===== src/rtl/latch_level_reader.sv =====
// latch_level_reader: synchronises and glitch-filters an asynchronous level,
// then queues timestamped rise/fall records for a valid/ready consumer.
module latch_level_reader #(
  parameter int SYNC_STAGES   = 2,
  parameter int STABLE_CYCLES = 4,
  parameter int TS_W          = 8,
  parameter int DEPTH         = 4
) (
  input  logic                         clk,
  input  logic                         rst,
  input  logic                         level_in,
  output logic                         level_q,
  output logic                         ev_valid,
  input  logic                         ev_ready,
  output logic                         ev_rise,
  output logic [TS_W-1:0]              ev_ts,
  output logic [$clog2(DEPTH+1)-1:0]   ev_count,
  output logic                         overflow
);
  localparam int CW = $clog2(DEPTH+1);
  localparam int AW = $clog2(DEPTH);
  typedef enum logic {IDLE, PEND} state_t;
  state_t state, state_next;
  logic [SYNC_STAGES-1:0] sync;
  logic [7:0] cnt, cnt_cur, cnt_next;
  logic [TS_W-1:0] ts;
  logic [DEPTH-1:0] rise_mem;
  logic [TS_W-1:0] ts_mem [DEPTH];
  logic [AW-1:0] wp, rp;
  logic s_out, fire, pop, full, wr;
  assign s_out    = sync[SYNC_STAGES-1];
  assign ev_valid = ev_count != '0;
  assign ev_rise  = rise_mem[rp];
  assign ev_ts    = ts_mem[rp];
  assign pop      = ev_valid && ev_ready;
  assign full     = ev_count == CW'(DEPTH);
  assign wr       = fire && (!full || pop);
  always_comb begin
    state_next = IDLE;
    cnt_next   = '0;
    fire       = 1'b0;
    cnt_cur    = (state == PEND) ? cnt : '0;
    if (s_out != level_q) begin
      fire       = cnt_cur == 8'(STABLE_CYCLES - 1);
      state_next = fire ? IDLE : PEND;
      cnt_next   = fire ? '0 : cnt_cur + 8'd1;
    end
  end
  always_ff @(posedge clk or negedge rst) begin
    if (!rst) begin
      sync    <= '0;
      state   <= IDLE;
      cnt     <= '0;
      level_q <= 1'b0;
      ts      <= '0;
    end else begin
      sync    <= {sync[SYNC_STAGES-2:0], level_in};
      state   <= state_next;
      cnt     <= cnt_next;
      level_q <= fire ? ~level_q : level_q;
      ts      <= ts + TS_W'(1);
    end
  end
  // Records carry the timestamp visible during the cycle the new level_q is shown.
  always_ff @(posedge clk or negedge rst) begin
    if (!rst) begin
      rise_mem <= '0;
      for (int i = 0; i < DEPTH; i++) ts_mem[i] <= '0;
      wp       <= '0;
      rp       <= '0;
      ev_count <= '0;
      overflow <= 1'b0;
    end else begin
      if (wr) begin
        rise_mem[wp] <= ~level_q;
        ts_mem[wp]   <= ts + TS_W'(1);
        wp           <= wp + AW'(1);
      end
      if (pop) rp <= rp + AW'(1);
      ev_count <= ev_count + CW'(wr) - CW'(pop);
      if (fire && full && !pop) overflow <= 1'b1;
    end
  end
endmodule


===== config.mk =====
export PLATFORM = asap7
export DESIGN_NAME = latch_level_reader
export DESIGN_NICKNAME = d
export VERILOG_FILES = /design/src/rtl/latch_level_reader.sv
export SDC_FILE = /design/constraint.sdc
export NUM_CORES = 1
export LEC_CHECK = 0
export BUFFER_PORTS_ARGS = -buffer_cell BUFx2_ASAP7_75t_R
export CORE_MARGIN = 1
export CORE_UTILIZATION = 44
export CORNER = TC
export CTS_CLUSTER_SIZE = 8
export DETAILED_ROUTE_END_ITERATION = 7
export HOLD_SLACK_MARGIN = 2.0
export PLACE_DENSITY_LB_ADDON = 0.12
export SETUP_SLACK_MARGIN = 10.0
export SKIP_LAST_GASP = 1
export SLEW_MARGIN = 25
export SYNTH_ARGS = -nofsm -noshare
export SYNTH_HDL_FRONTEND = slang
export SYNTH_SLANG_ARGS = --single-unit

===== constraint.sdc =====
# times in ps, capacitances in fF
create_clock -name clk -period 370 [get_ports clk]
set_clock_uncertainty 15 [all_clocks]
set_input_delay 111 -clock clk [delete_from_list [all_inputs] [get_ports clk]]
set_output_delay 111 -clock clk [all_outputs]
set_load 1 [all_outputs]

# Yosys cells after proc, flatten, opt, wreduce, memory -nomap -nowiden
# Cells that the tools add are included.
# classes
n_addsub	6
multipliers	0
n_div	0
n_lt_le_gt_ge	6
n_eq_ne	3
n_shift	0
mux	17
n_bitwise	3
n_reduce_logical	10
# op_table
cell	n
two-way mux 8 bit	6
bitwise mux 32 bit	1
adder 8 x 1 -> 8 bit (second input constant)	2
binary-select mux 8 bit (select 2 bit)	1
demux 8 bit (select 2 bit)	1
== test 8 x 2 -> 1 bit (second input constant)	1
greater-or-equal comparator 3 bit (second input constant)	2
logical AND 1 bit	6
less-than comparator 2 x 3 -> 1 bit (second input constant)	2
NOT 2 -> 3 bit	2
two-way mux 1 bit	5
adder 2 x 1 -> 2 bit (second input constant)	2
bitwise mux 4 bit	1
adder 3 x 1 -> 3 bit	1
== test 3 bit (second input constant)	1
less-than comparator 3 x 1 -> 1 bit (second input constant)	1
nonzero test 3 bit	1
subtractor 3 x 1 -> 3 bit	1
binary-select mux 1 bit (select 2 bit)	1
demux 1 bit (select 2 bit)	1
greater-or-equal comparator 2 x 1 -> 1 bit (second input constant)	1
zero test 1 bit	2
logical OR 1 bit	1
inequality test 1 bit	1
NOT 1 bit	1
# totals
register_bits	64
latch_bits	0
ram_bits	0
romBits	0
output_inout_bits	15
n_memories	0

# Logic depth before layout (Yosys ltp)
# Gate-level depths: netlist (run 1).
# logic_depth
word_depth	6
ltp_mapped	8

# Worst setup path before layout (run 1)
# Ideal clock, no wire load.
# synth_timing
path_kind	flip-flop to flip-flop
start	register cnt[0]
end	register ev_count[1]
setup_ps	23.0
t_arrival_ps	296.5
slack_ps	35.5
stages_incl_launch_ff	9
path_buffers	1
period_less_slack_ps	334.5
path_cell_list	DFFASRHQNx1 > OR2x2 > OR5x1 > BUFx6f > OR2x2 > OA21x2 > NOR2x1 > FAx1 > INVx1
# synth_between
elab_chain_len	6
# synth_lines
element	line_no	text
start: declaration	25	logic [7:0] cnt, cnt_cur, cnt_next;
start signal: assignment	59	cnt <= cnt_next;
two-way mux 8 bit	42	cnt_cur = (state == PEND) ? cnt : '0;
== test 8 x 2 -> 1 bit	44	fire = cnt_cur == 8'(STABLE_CYCLES - 1);
two-way mux 1 bit	43	if (s_out != level_q) begin
logical AND 1 bit	37	assign wr = fire && (!full || pop);
adder 3 x 1 -> 3 bit	80	ev_count <= ev_count + CW'(wr) - CW'(pop);
subtractor 3 x 1 -> 3 bit	80	
end signal: assignment	80	
end: declaration	17	output logic [$clog2(DEPTH+1)-1:0] ev_count,
# Every way passes these cells.
# A chain may end at the register's enable or synchronous reset.

# Final worst setup path (run 1)
# layout_timing
start	register rp[0]
end	output ev_ts[7]
# layout_between
elab_chain_len	4
# layout_lines
element	line_no	text
start: declaration	29	logic [AW-1:0] wp, rp;
start signal: assignment	79	if (pop) rp <= rp + AW'(1);
NOT 2 -> 3 bit (implied by the code)	34	assign ev_ts = ts_mem[rp];
binary-select mux 8 bit (select 2 bit)	34	
two-way mux 8 bit (implied by the code) (2 in a row)	34	
end: declaration	16	output logic [TS_W-1:0] ev_ts,
# Every way passes these cells. The select of a mux whose other input is x is not followed.

==> impl_metrics.tcl, run 1 <==
set metrics [dict create \
    cts_buffers 9 \
    synth_fa_ha_area_frac 0.004301 \
    synth_xor_area_frac 0.06421 \
    synth.avg_cell_area_um2 0.1571 \
    hold_class "primary input to register" \
    finalHoldViolations 0 \
    worstRegToRegCells 6 \
    post-synth-top-area-cell "DFFASRHQNx1" \
    synth_comb_area_leader "simple AND/OR/NAND/NOR gates" \
    power_w 0.0007836 \
    yosys_warnings 1 \
    fmax_mhz 2605 \
    p_int_w 0.0005143 \
    wl_m2_um 313 \
    setup_viol 9 \
    drive_above_1_share 0.3325 \
    max_stage_delay_ps 66 \
    min_to "sync[0]" \
    switching_share 0.3436 \
    fill_cells 590 \
    ir_drop_mv 3.902 \
    register_area_um2 24.26 \
    ctsHoldBuffers 0 \
    cp-end-kind "primary output" \
    cts_buffer_depth 2 \
    fin_util 0.5167 \
    routed.top_layer "M5" \
    synth_compound_area_frac 0.1478 \
    r2r-start "cnt[1]" \
    clock_sinks 64 \
    cts_tree "built" \
    drv_cap 0 \
    port_buffers 18 \
    min_from "level_in" \
    clockRootBuffer "BUFx2" \
    stdcell_area_um2 54.68 \
    whs_path_depth 1 \
    crit_arrival_ps 258 \
    grt_pass1_wl_um 1256 \
    n_antenna_cell 0 \
    synthesis.area_um2 47.46 \
    power_frac_comb 0.431 \
    wl_m3_um 363 \
    path_cells "BUFx5 > NAND2x1 > OA211x2 > AO21x1 > BUFx2" \
    syn_to_final_growth_pct 15.21 \
    m4_length_um 52 \
    post_drt_wl_per_cell_um 1.584 \
    path_clk_slew_ps 31 \
    gp_congestion 0.5102 \
    antenna_left 0 \
    pre_cts_ws_ps 26.34 \
    crit_family "flip-flops" \
    core_area_um2 105.8 \
    drc 0 \
    start_kind "register" \
    clk_latency_ps 64 \
    via_count 2829 \
    drt_wl_total_um 749 \
    cp.required_ps 244 \
    setup_ws_ps -13.81 \
    rsz0062_at_grt "yes" \
    crit_buf_inv 2 \
    fin_nets 397 \
    drv_slew 0 \
    yosys-top-cells-count "64 x DFFASRHQNx1, 48 x NAND2x1, 39 x OA21x2, 31 x INVx1, 20 x AO21x1" \
    grt_max_degree 26 \
    seq_area_frac_synth 0.5112 \
    clock_power_share 0.196 \
    dpl.hpwl_um 498 \
    failed_checks "negative setup slack" \
    ys_ff_latch 64 \
    synth_top_area_frac 0.5112 \
    multiInputGateArea_um2 19.58 \
    r2r-end "ts_mem[13]" \
    finalCritPeriodShare 1.037 \
    slew_headroom 0.6595 \
    finalCriticalPeriod_ps 383.8 \
    grt_pass1_vias 2571 \
    power_leakage_nw 38.20 \
    yosysMostFrequentCell "DFFASRHQNx1" \
    tightest_slew_ps 109.0 \
    track_usage 0.06485 \
    synth-async-reset-ratio 1.000 \
    cts.htree.levels 3 \
    power.switching_w 0.0002693 \
    synthCells 302 \
    timing.hold.ws_ps 28.13 \
    status "complete, but fails checks" \
    place_area_um2 52.72 \
    start_util 0.4485 \
    fp.dieH_um 12.39 \
    fp-row-count 38 \
    first_pass_iters 4 \
    dieArea_um2 153.4 \
    ys_types 24 \
    r2r_slack_ps 39 \
    grt-ovfl-total 0 \
    yosys.area_share.simple 0.1963 \
    io_pins 19 \
    cts_setup_buffers 0 \
    crit_fanout 14 \
    die_x_um 12.39 \
    dominantRegCellSynth "DFFASRHQNx1" \
    cpMaxStageDelayCell "DFFASRHQNx1" \
    pwr-share-seq 0.373 \
    viasPerCell 5.981 \
    drt-initial-drc-count 66 \
    crit_type "register to primary output" \
    synth_area_leaders "DFFASRHQNx1 51%, NAND2x1 8.8%, OA21x2 8.4%, AO21x1 3.7%, XNOR2x2 3.4%" \
    power.density_nw_per_um2 14330 \
]
## sequential cells by signal (all words and copies together) (netlist names)
signal	cells
cnt	8
rise_mem	4
level_q	1
sync	2
wp	2
rp	2
ts	8
ev_count	3
overflow	1
ts_mem	32
state	1
## what timing repair did
item | CTS | global route
gates resized for setup | 4 | 3
pin swaps | 0 | 0
endpoints found under the setup margin | 9 | 9
endpoints found under the hold margin | 0 | 0
## per-layer routing
layer,global-route usage,up-vias
M7,0,-
M3,0.1233,112
M1,-,1089
M6,0,0
M2,0.1525,1608
M4,0.02158,20
M5,0.02395,0
## power groups by stage
stage               clock network [W]  logic [W]  registers [W]
floorplan                           0   0.000273       0.000293
global placement                    0   0.000334       0.000298
detailed placement                  0   0.000335       0.000298
CTS                          0.000156   0.000338       0.000293
global route                 0.000164   0.000357       0.000297
finish                       0.000154   0.000338       0.000292
## cells by family after synthesis
| logic type | Yosys count |
|---|---|
| buffers and inverters | 46 |
| and+or+nand+nor | 101 |
| other | 1 |
| xor gates and xnor gates | 19 |
| DFF | 64 |
| AOI/OAI and AO/OA | 70 |
| adders and majority gates | 1 |
## through the flow
stage	std cells	TNS, ps
final	473	-103.7
after global routing	473	-208.4
after CTS	473	-135.0
after detailed placement	457	0
after global placement	457	0
after floorplan	365	0
## how the worst max path moves through the flow
stage / start / to / slack (ps) / depth (start not counted)
2_1_floorplan: cnt[0] / ev_count[1] / 36 / 8
3_3_place_gp: ev_ready / ev_count[1] / 29 / 8
3_5_place_dp: ev_ready / ev_count[1] / 26 / 8
4_1_cts: rp[0] / ev_ts[7] / -19 / 5
5_1_grt: rp[0] / ev_ts[7] / -26 / 5
6_report: rp[0] / ev_ts[7] / -14 / 5
## cell usage in the layout, fill, tap and decap left out, types with 2 or more instances in the layout
master / count
DFFASRHQNx1: 64
TIEHIx1: 64
NAND2x1: 48
OA21x2: 39
INVx1: 30
BUFx2: 29
AO21x1: 20
NOR2x1: 15
XNOR2x2: 10
BUFx3: 10
XOR2x2: 9
OA211x2: 9
AND2x2: 8
OR3x1: 6
OR4x1: 6
OR2x2: 5
BUFx10: 5
AND4x1: 4
NAND2x2: 4
AND3x1: 3
OAI21x1: 2
## cell type report
cell class / count / share of cell area
tap: 76 / 0.04053
multi-input combinational: 191 / 0.3581
clock buffer: 16 / 0.03280
inverter: 31 / 0.02507
timing repair buffer: 31 / 0.04853
tie: 64 / 0.05120
sequential: 64 / 0.4437
(Power assumes the default switching activity.)
==> run 2, diff against run 1 <==
BUFFER_PORTS_ARGS = not set   (was -buffer_cell BUFx2_ASAP7_75t_R)
DONT_BUFFER_PORTS = 1   (was not set)
==> impl_metrics.tcl, run 2 (synthesis gave the netlist of run 1 again) <==
set metrics [dict create \
    power.density_nw_per_um2 13900 \
    start_util 0.4485 \
    finalCritPeriodShare 0.9903 \
    drv_cap 0 \
    die_x_um 12.39 \
    ir_drop_mv 4.553 \
    via_count 2831 \
    finalCriticalPeriod_ps 366.4 \
    r2r_slack_ps 37 \
    grt_pass1_wl_um 1270 \
    io_pins 19 \
    gp_congestion 0.5055 \
    worstRegToRegCells 7 \
    antenna_left 0 \
    switching_share 0.3572 \
    cp-end-kind "primary output" \
    r2r-start "cnt[0]" \
    cp.required_ps 244 \
    critPathLaunch "rp[0]" \
    crit_type "register to primary output" \
    post_drt_wl_per_cell_um 1.721 \
    top_register "ts_mem" \
    fmax_mhz 2729 \
    stdcell_area_um2 53.09 \
    hold_class "primary input to register" \
    setup_viol 0 \
    whs_path_depth 0 \
    n_antenna_cell 0 \
    first_pass_iters 4 \
    multiInputGateArea_um2 19.58 \
    grt_pass1_vias 2643 \
    min_to "sync[0]" \
    power_w 0.0007378 \
    finalHoldViolations 0 \
    clk_latency_ps 62 \
    port_buffers 0 \
    clock_power_share 0.186 \
    drt_wl_total_um 785 \
    cts_buffers 9 \
    setup_ws_ps 3.579 \
    clockRootBuffer "BUFx2" \
    status "completed" \
    drt-initial-drc-count 59 \
    fin_tns_setup_ps 0 \
    tightest_slew_ps 147.9 \
    drv_slew 0 \
    power.switching_w 0.0002635 \
    top_regs "ts_mem x32, cnt x8, ts x8" \
    track_usage 0.06555 \
    pre_cts_ws_ps 38.28 \
    start_kind "register" \
    r2r-end "ev_count[1]" \
    pwr-share-seq 0.397 \
    power_leakage_nw 36.08 \
    core_area_um2 105.8 \
    rsz0062_at_grt "yes" \
    viasPerCell 6.208 \
    largest_reg_flops 32 \
    fill_cells 566 \
    timing.hold.ws_ps 14.45 \
    drive_above_1_share 0.3026 \
    dieArea_um2 153.4 \
    min_from "level_in" \
    syn_to_final_growth_pct 11.86 \
    drc 0 \
    power_frac_comb 0.417 \
    path_clk_slew_ps 32 \
    fin_nets 380 \
    mostFrequentLayoutCells "64 x DFFASRHQNx1, 64 x TIEHIx1, 48 x NAND2x1, 39 x OA21x2, 30 x INVx1" \
    slew_headroom 0.5379 \
    dpl.hpwl_um 495.4 \
    cts.htree.levels 3 \
    crit_arrival_ps 240 \
    place_area_um2 51.18 \
    fp-row-count 38 \
    p_int_w 0.0004742 \
    cts_buffer_depth 2 \
    crit_fanout 26 \
    cts_setup_buffers 0 \
    clock_sinks 64 \
    fp.dieH_um 12.39 \
    grt_max_degree 65 \
    cts_tree "built" \
    register_area_um2 24.26 \
    grt-ovfl-total 0 \
]
[run 2: changes by cell type in the layout (fill, tap and decap cells not counted)]
cell,before,now
BUFx10,5,4
BUFx2,29,15
BUFx5,1,0
BUFx6f,1,0
BUFx8,1,0
INVx3,0,1
[run 2: worst max path at each step]
stage	slack (ps)	end
floorplan	36	ev_count[1]
global placement	45	ev_count[1]
detailed placement	38	ev_count[1]
CTS	-0.4	ev_ts[2]
global route	-10	ev_ts[1]
finish	4	ev_ts[1]
[run 2: per-stage QoR]
stage | instances | utilization
floorplan | 365 | -
global placement | 437 | 0.4836
detailed placement | 437 | 0.4836
CTS | 453 | 0.4996
global route | 456 | 0.5017
finish | 456 | 0.5017
[run 2: layout make-up]
| class | count | area share |
|---|---|---|
| Clock buffer | 15 | 0.02801 |
| Clock inverter | 1 | 0.001373 |
| Inverter | 31 | 0.02582 |
| Multi-Input combinational cell | 191 | 0.3689 |
| Sequential cell | 64 | 0.4570 |
| Tap cell | 76 | 0.04175 |
| Tie cell | 64 | 0.05273 |
| Timing Repair Buffer | 14 | 0.02444 |
[run 2: repair_timing]
item | 4_1_cts | 5_1_grt
hold endpoints to repair | 0 | 33
gates resized for setup | 5 | 0
setup endpoints to repair | 9 | 9
gates cloned | 0 | 0
hold buffers | 0 | 3
pin swaps | 0 | 0
[run 2: power by group through the flow]
stage	clock [W]	sequential, W	combinational (W)
detailed placement	0	0.000298	0.000302
finish	0.000137	0.000293	0.000307
CTS	0.000140	0.000294	0.000306
global placement	0	0.000298	0.000299
floorplan	0	0.000293	0.000273
global route	0.000148	0.000298	0.000326
[run 2: worst max-delay path: stages, from the launching register on]
cell and delay (ps):
DFFASRHQNx1 68, BUFx10 36, NAND2x1 11, OA211x2 35
AO21x1 26
[run 2: per-layer routing]
metal  wire length, um  GRT usage  vias up  part of all wire
M1                   -          -     1054                 -
M2                 326     0.1516     1633              0.42
M3                 385     0.1284      125              0.49
M4                  55    0.02000       19             0.070
M5                  17    0.02341        0             0.022
M6                   0          0        0                 0
M7                   0          0        -                 0
==> run 3, diff against run 2 <==
CTS_BUF_LIST = BUFx8_ASAP7_75t_R   (was not set)
==> impl_metrics.tcl, run 3 (synthesis gave the netlist of run 1 again) <==
set metrics [dict create \
    r2r-start "cnt[0]" \
    die_x_um 12.39 \
    finalHoldViolations 0 \
    syn_to_final_growth_pct 12.23 \
    timing.hold.ws_ps 18.62 \
    fin_tns_setup_ps 0 \
    cp-end-kind "primary output" \
    antenna_left 0 \
    dpl.hpwl_um 495.4 \
    top_register "ts_mem" \
    clk_latency_ps 52 \
    cts_resized 3 \
    worstRegToRegCells 7 \
    fp-row-count 38 \
    drive_above_1_share 0.2891 \
    r2r-end "ev_count[1]" \
    cts_setup_buffers 0 \
    path_clk_slew_ps 15 \
    gp_congestion 0.5055 \
    n_antenna_cell 0 \
    cts_buffer_depth 2 \
    cts.htree.levels 3 \
    cts_tree "built" \
    largest_reg_flops 32 \
    crit_arrival_ps 226 \
    grt_max_degree 65 \
    drt-initial-drc-count 91 \
    fin_nets 377 \
    grt_pass1_wl_um 1264 \
    post_drt_wl_per_cell_um 1.687 \
    top_regs "ts_mem x32, cnt x8, ts x8" \
    mostFrequentLayoutCells "64 x DFFASRHQNx1, 64 x TIEHIx1, 48 x NAND2x1, 39 x OA21x2, 33 x INVx1" \
    crit_type "register to primary output" \
    setup_viol 0 \
    grt-ovfl-total 0 \
    status "completed" \
    first_pass_iters 2 \
    via_count 2812 \
    hold_class "primary input to async pin" \
    ctsHoldBuffers 0 \
    clock_sinks 64 \
    start_util 0.4485 \
    slew_headroom 0.7839 \
    dieArea_um2 153.4 \
    drc 0 \
    fin_util 0.5033 \
    drt_wl_total_um 764 \
    fmax_mhz 2838 \
    grt_pass1_vias 2642 \
    fp.dieH_um 12.39 \
    power.density_nw_per_um2 14260 \
    core_area_um2 105.8 \
    viasPerCell 6.208 \
    drv_slew 0 \
    port_buffers 0 \
    track_usage 0.06499 \
    crit_fanout 26 \
    cp.required_ps 244 \
    start_kind "register" \
    io_pins 19 \
    rsz0062_at_grt "yes" \
    drv_cap 0 \
    ir_drop_mv 4.510 \
    finalCriticalPeriod_ps 352.4 \
    tightest_slew_ps 69.15 \
    cts_buffers 9 \
    finalCritPeriodShare 0.9524 \
    power_leakage_nw 36.52 \
    clockRootBuffer "BUFx8" \
    r2r_slack_ps 42 \
]
-- run 3: cell count changes in the layout (fill, tap and decap cells not counted), sizes merged --
cell / previous run / this run
BUF: 29 / 20
INV: 32 / 38
-- run 3: worst max-delay path by stage --
stage          startpoint          end  slack, ps  cells after the start
3_5_place_dp       cnt[0]  ev_count[1]         38                      7
4_1_cts             rp[1]     ev_ts[2]         13                      3
6_report            rp[0]     ev_ts[1]         18                      4
5_1_grt             rp[0]     ev_ts[2]         10                      4
2_1_floorplan      cnt[0]  ev_count[1]         36                      8
3_3_place_gp       cnt[0]  ev_count[1]         45                      7
-- run 3: metal layers --
metal	vias to the layer above	wire length, um	GRT usage	share of wire
M1	1048	-	-	-
M2	1637	323	0.1509	0.42
M3	111	375	0.1284	0.49
M4	16	48	0.01921	0.063
M5	0	16	0.02177	0.021
M6	0	0	0	0
M7	-	0	0	0
-- run 3: final cells by class --
type | count | area, um^2
clock inverter | 7 | 0.3791
clock buffer | 9 | 1.575
tap | 76 | 2.216
timing repair buffer | 11 | 1.079
multi-input combinational | 191 | 19.58
inverter | 31 | 1.371
tie | 64 | 2.799
sequential | 64 | 24.26
fill | 566 | 52.56
-- run 3: worst max-delay path, stage by stage (launching register included) --
cell and delay, ps:
DFFASRHQNx1 63, BUFx10 35, NAND2x1 11, OA211x2 35, AO21x1 26
-- run 3: per-stage QoR --
stage               area, um^2   power, W  cells  worst slack [ps]
finish                   53.26  0.0007593    453             17.61
global route             53.26  0.0007925    453             9.858
CTS                      53.19  0.0007630    453             12.71
detailed placement       51.18  0.0005998    437             38.28
global placement         51.18  0.0005976    437             44.71
floorplan                50.21  0.0005658    365             35.53
-- run 3: power by group --
part | switching [W] | total [W] | internal, W
Combinational | 0.000136 | 0.000303 | 0.000167
Clock | 0.0000745 | 0.000161 | 0.0000868
Sequential | 0.0000535 | 0.000295 | 0.000242
